**config.mk**
```make
export PLATFORM = ihp-sg13g2
export DESIGN_NAME = radio_frame_deser
export DESIGN_NICKNAME = d
export VERILOG_FILES = /design/src/rtl/radio_frame_deser.sv
export SDC_FILE = /design/constraint.sdc
export NUM_CORES = 1
export LEC_CHECK = 0
export BUFFER_PORTS_ARGS = -buffer_cell sg13g2_buf_2
export CAP_MARGIN = 20
export CORE_MARGIN = 24
export CORE_UTILIZATION = 45
export DETAILED_ROUTE_END_ITERATION = 8
export PLACE_DENSITY_LB_ADDON = 0.15
export SKIP_LAST_GASP = 1
export SLEW_MARGIN = 20
export SYNTH_ARGS = -nofsm -noshare
export SYNTH_HDL_FRONTEND = slang
export SYNTH_SLANG_ARGS = --single-unit
```
**constraint.sdc**
```tcl
create_clock -name sys_clk_i -period 2.1 [get_ports sys_clk_i]
set_input_delay 0.105 -clock sys_clk_i [delete_from_list [all_inputs] [get_ports sys_clk_i]]
set_output_delay 0.105 -clock sys_clk_i [all_outputs]
set_load 0.02 [all_outputs]
```
**src/rtl/radio_frame_deser.sv**
```systemverilog
// ---------------------------------------------------------------------------
// radio_frame_deser
//
// Receive-side deserializer for the serial stream coming from a radio module.
// One bit arrives per clock, LSB first, eight bits per frame. A sync marker
// flags bit 0 of each frame. A HUNT / VERIFY / LOCKED state machine makes
// sure that words are only handed to the correlator capture logic after the
// framing has been seen to be stable for LOCK_FRAMES consecutive frames.
//
// Optional feature macro: RADIO_FRAME_DESER_ERRCNT_EN
//   When it is defined, a saturating counter of bad frames seen while LOCKED
//   is kept and exported on sync_err_cnt_o. Only reset clears it.
//   When it is undefined, the port and the counter are absent.
//
// Ports:
//   sys_clk_i       serial bit clock, one DATA bit per rising edge
//   rst_i           asynchronous active-high reset
//   data_in_i       serial data, bit 0 of the word first
//   sync_in_i       frame marker, high while bit 0 is on data_in_i
//   data_out_o      reassembled word {R0_I, R0_Q, R1_I, R1_Q}, 2 bits each
//   data_valid_o    one-cycle strobe, data_out_o is valid while high
//   locked_o        high while the framer is in the LOCKED state
//   sync_err_cnt_o  saturating bad-frame count (optional feature only)
// ---------------------------------------------------------------------------
module radio_frame_deser #(
    parameter int LOCK_FRAMES   = 4,
    parameter int UNLOCK_MISSES = 2,
    parameter int ERR_W         = 16
) (
    input  logic             sys_clk_i,
    input  logic             rst_i,
    input  logic             data_in_i,
    input  logic             sync_in_i,
    output logic [7:0]       data_out_o,
    output logic             data_valid_o,
`ifdef RADIO_FRAME_DESER_ERRCNT_EN
    output logic [ERR_W-1:0] sync_err_cnt_o,
`endif
    output logic             locked_o
);

    typedef enum logic [1:0] {
        HUNT   = 2'd0,
        VERIFY = 2'd1,
        LOCKED = 2'd2
    } state_t;

    state_t      state_q;
    logic [2:0]  bit_cnt_q;
    logic [6:0]  shift_q;
    logic [3:0]  good_cnt_q;
    logic [3:0]  miss_cnt_q;
    logic        frame_bad_q;
    logic [7:0]  data_out_q;
    logic        data_valid_q;
    logic        locked_q;
`ifdef RADIO_FRAME_DESER_ERRCNT_EN
    logic [ERR_W-1:0] err_cnt_q;
`endif

    logic [7:0]  word_d;
    logic        frame_bad_d;
    logic [3:0]  good_cnt_d;
    logic [3:0]  miss_cnt_d;

    // The word completes with the bit on the wire at the bit-7 edge, so the
    // word is the live input on top of the seven previously sampled bits.
    // Only seven history bits are ever needed, which is why shift_q is 7 wide.
    // A frame turns bad on any sync violation: missing at bit 0 or present at
    // bits 1..7. The sticky flag makes multiple violations count only once.
    always_comb begin
        word_d      = {data_in_i, shift_q};
        frame_bad_d = frame_bad_q |
                      ((bit_cnt_q == 3'd0) ? ~sync_in_i : sync_in_i);
        good_cnt_d  = good_cnt_q + 4'd1;
        miss_cnt_d  = miss_cnt_q + 4'd1;
    end

    // Framing state machine with all outputs registered.
    always_ff @(posedge sys_clk_i or posedge rst_i) begin
        if (rst_i) begin
            state_q      <= HUNT;
            bit_cnt_q    <= 3'd0;
            shift_q      <= 7'd0;
            good_cnt_q   <= 4'd0;
            miss_cnt_q   <= 4'd0;
            frame_bad_q  <= 1'b0;
            data_out_q   <= 8'h00;
            data_valid_q <= 1'b0;
            locked_q     <= 1'b0;
`ifdef RADIO_FRAME_DESER_ERRCNT_EN
            err_cnt_q    <= '0;
`endif
        end else begin
            shift_q      <= word_d[7:1];
            data_valid_q <= 1'b0;
            case (state_q)
                HUNT: begin
                    bit_cnt_q   <= 3'd0;
                    frame_bad_q <= 1'b0;
                    if (sync_in_i) begin
                        bit_cnt_q  <= 3'd1;
                        good_cnt_q <= 4'd0;
                        state_q    <= VERIFY;
                    end
                end
                VERIFY: begin
                    bit_cnt_q <= bit_cnt_q + 3'd1;
                    if (bit_cnt_q == 3'd7) begin
                        frame_bad_q <= 1'b0;
                        if (frame_bad_d) begin
                            state_q <= HUNT;
                        end else begin
                            good_cnt_q <= good_cnt_d;
                            if (good_cnt_d == 4'(LOCK_FRAMES)) begin
                                state_q      <= LOCKED;
                                locked_q     <= 1'b1;
                                miss_cnt_q   <= 4'd0;
                                data_out_q   <= word_d;
                                data_valid_q <= 1'b1;
                            end
                        end
                    end else begin
                        frame_bad_q <= frame_bad_d;
                    end
                end
                LOCKED: begin
                    bit_cnt_q <= bit_cnt_q + 3'd1;
                    if (bit_cnt_q == 3'd7) begin
                        frame_bad_q <= 1'b0;
                        if (!frame_bad_d) begin
                            data_out_q   <= word_d;
                            data_valid_q <= 1'b1;
                            miss_cnt_q   <= 4'd0;
                        end else begin
                            miss_cnt_q <= miss_cnt_d;
`ifdef RADIO_FRAME_DESER_ERRCNT_EN
                            if (err_cnt_q != '1) begin
                                err_cnt_q <= err_cnt_q + ERR_W'(1);
                            end
`endif
                            if (miss_cnt_d == 4'(UNLOCK_MISSES)) begin
                                state_q  <= HUNT;
                                locked_q <= 1'b0;
                            end
                        end
                    end else begin
                        frame_bad_q <= frame_bad_d;
                    end
                end
                default: begin
                    state_q   <= HUNT;
                    bit_cnt_q <= 3'd0;
                end
            endcase
        end
    end

    assign data_out_o   = data_out_q;
    assign data_valid_o = data_valid_q;
    assign locked_o     = locked_q;
`ifdef RADIO_FRAME_DESER_ERRCNT_EN
    assign sync_err_cnt_o = err_cnt_q;
`endif

endmodule

```
==> results of run 1 <==
-- worst max path at each step --
stage / startpoint / endpoint / slack, ns / cells after the start
2_1_floorplan: state_q[1]$_DFFE_PP0P_ / data_out_o[0]$_DFFE_PP0P_ / 0.99 / 7
3_3_place_gp: state_q[0]$_DFFE_PP0P_ / data_out_o[2]$_DFFE_PP0P_ / 0.82 / 5
4_1_cts: state_q[0]$_DFFE_PP0P_ / data_out_o[0]$_DFFE_PP0P_ / 0.73 / 5
6_report: state_q[0]$_DFFE_PP0P_ / data_out_o[0]$_DFFE_PP0P_ / 0.74 / 5
5_1_grt: state_q[0]$_DFFE_PP0P_ / data_out_o[0]$_DFFE_PP0P_ / 0.60 / 5
3_5_place_dp: state_q[0]$_DFFE_PP0P_ / data_out_o[0]$_DFFE_PP0P_ / 0.75 / 5
-- layer usage --
| metal | vias up | track usage [%] | wire (microns) |
|---|---|---|---|
| Metal1 | 536 | - | - |
| Metal2 | 467 | 9.94 | 2100 |
| Metal3 | 14 | 6.08 | 1700 |
| Metal4 | 0 | 0 | 73 |
| Metal5 | - | 0 | 0 |
-- report_power, final --
part,internal (W),switching (W)
Combinational,0.0000748,0.000101
Clock,0.000158,0.000136
Sequential,0.000893,0.0000604
Total,0.00113,0.000298
-- synthesized netlist by cell type, types with 3 or more instances --
master	count	area share, %
inv_1	6	1.3
dfrbpq_1	31	59
mux2_1	9	6.3
a221oi_1	3	1.7
a21oi_1	9	3.1
nand4_1	5	2.1
or3_2	3	1.7
nand3_1	8	2.8
nor2_1	6	1.7
nand2_1	9	2.5
o21ai_1	11	3.8
nor3_1	5	1.7
-- state kept, by name, indices dropped and copies added, names as in the netlist --
| signal | count |
|---|---|
| state_q | 2 |
| good_cnt_q | 4 |
| data_valid_o | 1 |
| frame_bad_q | 1 |
| bit_cnt_q | 3 |
| miss_cnt_q | 4 |
| data_out_o | 8 |
| shift_q | 7 |
| locked_o | 1 |
-- critical path: stages (launching register included) --
cell and delay [ns]:
dfrbpq_1 0.27, nand2b_2 0.16, or4_1 0.28, a21oi_2 0.13, buf_1 0.20, mux2_1 0.20
-- stage by stage --
stage          instance area (sq um)  setup slack, ns  power, W
6_report                        2800            0.739   0.00142
3_5_place_dp                    2650            0.751   0.00113
3_3_place_gp                    2650            0.820   0.00112
4_1_cts                         2800            0.731   0.00143
2_1_floorplan                   2590            0.993   0.00110
5_1_grt                         2800            0.604   0.00149
-- kinds of logic after synthesis --
| kind of cell | count (synthesis) | synth area share, % |
|---|---|---|
| AO/OA/AOI/OAI | 24 | 9.24 |
| XOR/XNOR | 2 | 1.12 |
| buffers and inverters | 12 | 5.95 |
| flip-flops | 31 | 58.6 |
| multiplexers | 9 | 6.30 |
| AND/OR/NAND/NOR | 51 | 18.8 |
-- what timing repair did --
action | in CTS | in global routing
resized for setup | 0 | 0
hold buffers | 1 | 0
endpoints found under the hold margin | 1 | 0
-- area by class of cell --
type / instances / area, sq um
Fill cell: 316 / 2650
Sequential cell: 31 / 1520
Multi-Input combinational cell: 86 / 920
Timing Repair Buffer: 21 / 185
Clock buffer: 9 / 131
Inverter: 7 / 39.9
Clock inverter: 1 / 5.44
==> out/results.ini, run 1 <==
[cts]
clock_latency_ns=0.22
cts.htree.levels=3
postCtsSetupBuffers=0
cts_tree=done
cts_buffer_depth=2
cts_buffers=9
clk_pin_slew_ns=0.04
clock-root-buffer=buf_4
cts.sinks=31

[pwr]
power.leakage_nw=178
ir_worst_vdd_mv=1.71
p_per_area_mw_per_mm2=508

[route]
ant_nets=0
firstDrtPassIters=4
drt-total-wl_microns=3870
drc_errors=0
wl_per_cell_microns=25.0
drt_iter0_drc=94
vias=1017
vias_per_cell=6.56

[global_routing]
grt_pass1_vias=1066
grt_antenna_before_repair=0
grt_max_degree=9
grt_pass1_wl_microns=6580
grtUsageTotal_pct=3.89
overflow=0

[timing]
fin_hold_ws_ns=0.0878
finalMaxSlewViolations=0
setup_viol=0
finalCritPeriodShare_pct=64.8
setup_tns_ns=0
clock.fmax_mhz=735
worst_slew_pin_slew_ns=0.266
rsz0062_at_grt=no
min_period_ns=1.36
hold_viol=0
maxSlewHeadroom_pct=89.4
drv_fanout=0
skew_ns=0.00592

[worst_setup_path]
rr_startpoint=state_q[0]$_DFFE_PP0P_
cp_max_fo=8
cp_data_required_time_ns=2.20
endpoint_kind=flip-flop
reg2reg_slack_ns=0.74
regToRegEndpoint=data_out_o[0]$_DFFE_PP0P_
r2r_cells=5
start_kind=flip-flop
path_class=reg2reg
crit_arrival_ns=1.46

[final_layout]
utilization_pct=51.4
layout_common_cells=dfrbpq_1, buf_2, o21ai_1
syn_to_final_growth_pct=7.98
drive_above_1_share_pct=19.4
mostFrequentLayoutCell=dfrbpq_1
num_antenna_cells=0
nets=160
final_cells=155

[floorplan]
die_w_microns=124
die_area_sq_mm=0.0154
core_sq_mm=0.00545
initial_utilization_pct=47.6
fp-row-count=19
io_pins=14
nWellTaps=0
fp.dieH_microns=124

[job]
maxCapViolCount=0

[min_path]
min_from=sync_in_i
hold_end=good_cnt_q[0]$_DFFE_PP0P_
hold_path_class=in2reg
hold-path-cell-count=2

[place]
placed_cells=144
place_congestion=0.490
hpwlAfterDp_microns=2880
io_buffers=13

[logic_synthesis]
yosysSeqAreaShare_pct=58.6
synth.distinct_cells=30
synthesis.nets=133
yosysWarnings=1
syn_avg_cell_area_sq_um=20.1
yosys_register_bits=31
syn_inst=129
netlist_area_sq_mm=0.00259
synth_top_flop_cell=dfrbpq_1

[outcome]
status=complete, no violations

Power figures use the tool's default switching activity.
==> run 2: changes to the inputs <==
==> constraint.sdc (replaced) <==
create_clock -name sys_clk_i -period 1.4 [get_ports sys_clk_i]
set_input_delay 0.07 -clock sys_clk_i [delete_from_list [all_inputs] [get_ports sys_clk_i]]
set_output_delay 0.07 -clock sys_clk_i [all_outputs]
set_load 0.02 [all_outputs]
==> run 2 against run 1 <==
- cell area rose by 0.78%
- global-route usage down 0.18 points
- first-iteration DRC count is 7.4% lower
- final cell count grew 1.9%
- non-clock buffer count is 3 higher
- fmax rose by 6.6%
- register-to-register slack lost 0.62 ns
- combinational power is 55% higher
- sequential power increased by 50%
- count of clock-buffer cells in the layout unchanged
- total power rose by 50%
==> out/results.ini, run 2 (synthesis gave the netlist of run 1 again) <==
[final_layout]
largest_register_ffs=8
mostFrequentLayoutCell=dfrbpq_1
nets=163
num_antenna_cells=0
syn_to_final_growth_pct=8.82
layout_common_cells=dfrbpq_1, buf_2, o21ai_1
drive_above_1_share_pct=19.0

[cts]
cts_resized=0
cts_tree=done
cts_buffer_depth=2
cts_buffers=9
clock_latency_ns=0.21
cts.sinks=31
cts.htree.levels=3
clk_pin_slew_ns=0.04
clock-root-buffer=buf_4

[place]
io_buffers=13
place_congestion=0.488
hpwlAfterDp_microns=2800
place_ws_ns=0.122

[floorplan]
initial_utilization_pct=47.6
die_w_microns=124
io_pins=14
core_sq_mm=0.00545
fp.dieH_microns=124
die_area_sq_mm=0.0154
nWellTaps=0
fp-row-count=19

[min_path]
hold-path-cell-count=2
hold_path_class=in2reg
min_from=sync_in_i
hold_end=good_cnt_q[0]$_DFFE_PP0P_

[route]
drt-total-wl_microns=3760
wl_per_cell_microns=23.8
vias_per_cell=6.31
drc_errors=0
ant_nets=0
firstDrtPassIters=4
drt_iter0_drc=87
vias=997

[timing]
worst_slew_pin_slew_ns=0.235
fin_hold_ws_ns=0.0483
maxSlewHeadroom_pct=90.6
skew_ns=0.00287
setup_viol=0
finalMaxSlewViolations=0
hold_viol=0
finalCritPeriodShare_pct=91.2
min_period_ns=1.28
rsz0062_at_grt=no
fin_ws_ns=0.123
setup_tns_ns=0
drv_fanout=0
clock.fmax_mhz=783

[worst_setup_path]
cp_max_fo=7
regToRegEndpoint=data_out_o[0]$_DFFE_PP0P_
path_class=reg2reg
reg2reg_slack_ns=0.12
cp_cell_sequence=nand2b_2 -> or4_1 -> a21oi_2 -> buf_1 -> mux2_1
rr_startpoint=state_q[0]$_DFFE_PP0P_
r2r_cells=5
critPathSlowestCell=dfrbpq_1
endpoint_kind=flip-flop
cp_data_required_time_ns=1.50
start_kind=flip-flop
slowest_delay_ns=0.28
crit_arrival_ns=1.38

[pwr]
power.switching_w=0.000439
power.leakage_nw=178
p_comb_share_pct=12.8
ir_worst_vdd_mv=5.20
p_seq_share_pct=67.0
clkPwrFrac_pct=20.3
switching_share_pct=20.6
p_int_w=0.00169
p_per_area_mw_per_mm2=756

[global_routing]
grt_pass1_vias=1041
grt_antenna_before_repair=0
grt_pass1_wl_microns=6240
overflow=0
grtUsageTotal_pct=3.72
grt_max_degree=9

[job]
maxCapViolCount=0

[outcome]
status=complete, no violations

[run 2: cell types whose count changed in the layout (fill, tap and decap cells not counted)]
| cell | delta |
|---|---|
| buf_1 | +3 |
[run 2: layout make-up]
cell class	count	area, sq um
clock buffer	9	131
inverter	7	39.9
clock inverter	1	5.44
fill	309	2630
multi-input combinational	86	920
timing repair buffer	24	207
sequential	31	1520
[run 2: critical path: cells and delay by family, from the launching register on]
kind	cells	cell delay [ns]
multiplexers	1	0.20
AO/OA/AOI/OAI	1	0.13
flip-flops	1	0.28
AND/OR/NAND/NOR	2	0.34
buffers and inverters	1	0.21
[run 2: power by group through the flow]
| stage | Sequential [W] | Clock (W) | Combinational, W |
|---|---|---|---|
| after detailed placement | 0.00144 | 0 | 0.000276 |
| final | 0.00143 | 0.000432 | 0.000273 |
| after floorplan | 0.00141 | 0 | 0.000243 |
| after global placement | 0.00143 | 0 | 0.000267 |
| after global routing | 0.00144 | 0.000491 | 0.000311 |
| after CTS | 0.00143 | 0.000447 | 0.000278 |
[run 2: how the worst max path moves through the flow]
stage,depth (start not counted),end,start
floorplan,7,data_out_o[0]$_DFFE_PP0P_,state_q[1]$_DFFE_PP0P_
global placement,5,data_out_o[1]$_DFFE_PP0P_,good_cnt_q[0]$_DFFE_PP0P_
detailed placement,5,data_out_o[0]$_DFFE_PP0P_,state_q[0]$_DFFE_PP0P_
CTS,5,data_out_o[0]$_DFFE_PP0P_,state_q[0]$_DFFE_PP0P_
global route,5,data_out_o[4]$_DFFE_PP0P_,state_q[1]$_DFFE_PP0P_
finish,5,data_out_o[0]$_DFFE_PP0P_,state_q[0]$_DFFE_PP0P_
[run 2: through the flow]
stage                     power [W]  std cells  cell area [sq um]  util, %
after floorplan             0.00165        129               2590        -
after global placement      0.00170        147               2670     49.0
after detailed placement    0.00171        147               2670     49.0
after CTS                   0.00215        158               2820     51.8
after global routing        0.00224        158               2820     51.8
final                       0.00213        158               2820     51.8
[run 2: metal layers]
metal / wire (microns) / global-route usage, %
Metal2: 2080 / 9.61
Metal3: 1650 / 5.72
Metal4: 37 / 0
Metal5: 0 / 0
[run 2: timing repair]
| action | in CTS | in global routing |
|---|---|---|
| hold endpoints to repair | 1 | 0 |
| hold buffers | 1 | 0 |
| setup buffers | 0 | 0 |
==> run 3: changes to the inputs <==
--- a/config.mk
+++ b/config.mk
@@ -9,6 +9,7 @@
 export CAP_MARGIN = 20
 export CORE_MARGIN = 24
 export CORE_UTILIZATION = 45
+export CTS_BUF_LIST = sg13g2_buf_8
 export DETAILED_ROUTE_END_ITERATION = 8
 export PLACE_DENSITY_LB_ADDON = 0.15
 export SKIP_LAST_GASP = 1
==> run 3 against run 2 <==
- worst setup slack improved by 0.0089 ns
- count of clock-buffer cells in the layout did not move
- final cell count did not move
- die area unchanged
- critical path type unchanged
- fmax grew 0.70%
- first-iteration DRC count shrank 9.2%
- sequential cell count unchanged
- via count is 1.2% higher
- critical path depth unchanged
- total power up 13%
- register-to-register slack hardly changed
==> out/results.ini, run 3 (synthesis gave the netlist of run 1 again) <==
[final_layout]
mostFrequentLayoutCell=dfrbpq_1
fillCellCount=303
layout_common_cells=dfrbpq_1, buf_2, o21ai_1
num_antenna_cells=0
largest_register_ffs=8
nets=163
drive_above_1_share_pct=19.0
fin_area_sq_mm=0.00290
syn_to_final_growth_pct=12.0

[global_routing]
grt_antenna_before_repair=0
grt_pass1_vias=1045
grt_pass1_wl_microns=6250
grt_max_degree=9
overflow=0
grtUsageTotal_pct=3.74

[pwr]
switching_share_pct=19.9
p_per_area_mw_per_mm2=831
ir_worst_vdd_mv=8.45
p_int_w=0.00193
power.switching_w=0.000480
power.leakage_nw=175
p_seq_share_pct=59.3
clkPwrFrac_pct=29.3
p_comb_share_pct=11.3

[worst_setup_path]
start_kind=flip-flop
endpoint_kind=flip-flop
cp_data_required_time_ns=1.45
path_class=reg2reg
rr_startpoint=state_q[0]$_DFFE_PP0P_
reg2reg_slack_ns=0.13
crit_arrival_ns=1.32
regToRegEndpoint=data_out_o[0]$_DFFE_PP0P_
r2r_cells=5
cp_max_fo=7

[route]
drt-total-wl_microns=3770
wl_per_cell_microns=23.9
drt_iter0_drc=79
drc_errors=0
ant_nets=0
vias=1009
firstDrtPassIters=4
vias_per_cell=6.39

[timing]
drv_fanout=0
finalMaxSlewViolations=0
skew_ns=0.00166
finalCritPeriodShare_pct=90.6
setup_viol=0
setup_tns_ns=0
rsz0062_at_grt=no
min_period_ns=1.27
clock.fmax_mhz=789
hold_viol=0
worst_slew_pin_slew_ns=0.248
maxSlewHeadroom_pct=90.1

[cts]
clk_pin_slew_ns=0.02
cts.htree.levels=3
cts_tree=done
cts.sinks=31
cts_resized=0
cts_buffers=9
clock_latency_ns=0.17
cts_buffer_depth=2
clock-root-buffer=buf_8

[min_path]
min_from=sync_in_i
hold_path_class=in2reg
hold_end=good_cnt_q[0]$_DFFE_PP0P_
hold-path-cell-count=2

[floorplan]
io_pins=14
nWellTaps=0
core_sq_mm=0.00545
fp-row-count=19
die_area_sq_mm=0.0154
initial_utilization_pct=47.6
fp.dieH_microns=124
die_w_microns=124

[place]
postPlaceCellArea_sq_mm=0.00267
place_congestion=0.488
hpwlAfterDp_microns=2800
io_buffers=13

[outcome]
status=complete, no violations

[job]
maxCapViolCount=0

run 3: worst max path at each step:
stage                                end  depth (start not counted)                 startpoint  slack [ns]
4_1_cts        data_out_o[0]$_DFFE_PP0P_                          5     state_q[0]$_DFFE_PP0P_        0.11
3_3_place_gp   data_out_o[1]$_DFFE_PP0P_                          5  good_cnt_q[0]$_DFFE_PP0P_        0.18
3_5_place_dp   data_out_o[0]$_DFFE_PP0P_                          5     state_q[0]$_DFFE_PP0P_        0.12
5_1_grt        data_out_o[4]$_DFFE_PP0P_                          5     state_q[1]$_DFFE_PP0P_        0.03
6_report       data_out_o[0]$_DFFE_PP0P_                          5     state_q[0]$_DFFE_PP0P_        0.13
2_1_floorplan  data_out_o[0]$_DFFE_PP0P_                          7     state_q[1]$_DFFE_PP0P_        0.29
run 3: layout make-up:
| class | count | area [sq um] | area share [%] |
|---|---|---|---|
| multi-input cells | 86 | 920 | 31.7 |
| flip-flops and latches | 31 | 1520 | 52.3 |
| clock inverters | 1 | 5.44 | 0.188 |
| clock buffers | 9 | 212 | 7.31 |
| inverters | 7 | 39.9 | 1.38 |
| repair buffers | 24 | 207 | 7.13 |
run 3: per-layer routing:
layer / GRT usage, % / wire, microns / share of wire, % / vias up
Metal5: 0 / 5 / 0.13 / -
Metal3: 5.92 / 1690 / 45 / 7
Metal2: 9.46 / 2050 / 54 / 457
Metal4: 0 / 29 / 0.77 / 2
Metal1: - / - / - / 543
run 3: through the flow:
step | power [W] | utilization (%) | cells | setup slack (ns) | hold slack (ns)
4_1_cts | 0.00243 | 53.3 | 158 | 0.113 | 0.0951
3_5_place_dp | 0.00171 | 49.0 | 147 | 0.122 | 0.169
5_1_grt | 0.00252 | 53.3 | 158 | 0.0330 | 0.117
2_1_floorplan | 0.00165 | - | 129 | 0.293 | 0.102
3_3_place_gp | 0.00170 | 49.0 | 147 | 0.177 | 0.174
6_report | 0.00241 | 53.3 | 158 | 0.132 | 0.100
run 3: worst max-delay path, stage by stage (launching register included):
cell,delay [ns]
dfrbpq_1,0.27
nand2b_2,0.08
or4_1,0.26
a21oi_2,0.13
buf_1,0.21
mux2_1,0.20
run 3: what timing repair did:
item | 4_1_cts | 5_1_grt
hold buffers | 1 | 0
setup buffers | 0 | 0
hold endpoints to repair | 1 | 0
run 3: power by group through the flow:
stage / clock network [W] / registers [W] / logic (W)
floorplan: 0 / 0.00141 / 0.000243
global placement: 0 / 0.00143 / 0.000267
detailed placement: 0 / 0.00144 / 0.000276
CTS: 0.000723 / 0.00143 / 0.000278
global route: 0.000767 / 0.00144 / 0.000311
finish: 0.000708 / 0.00143 / 0.000273
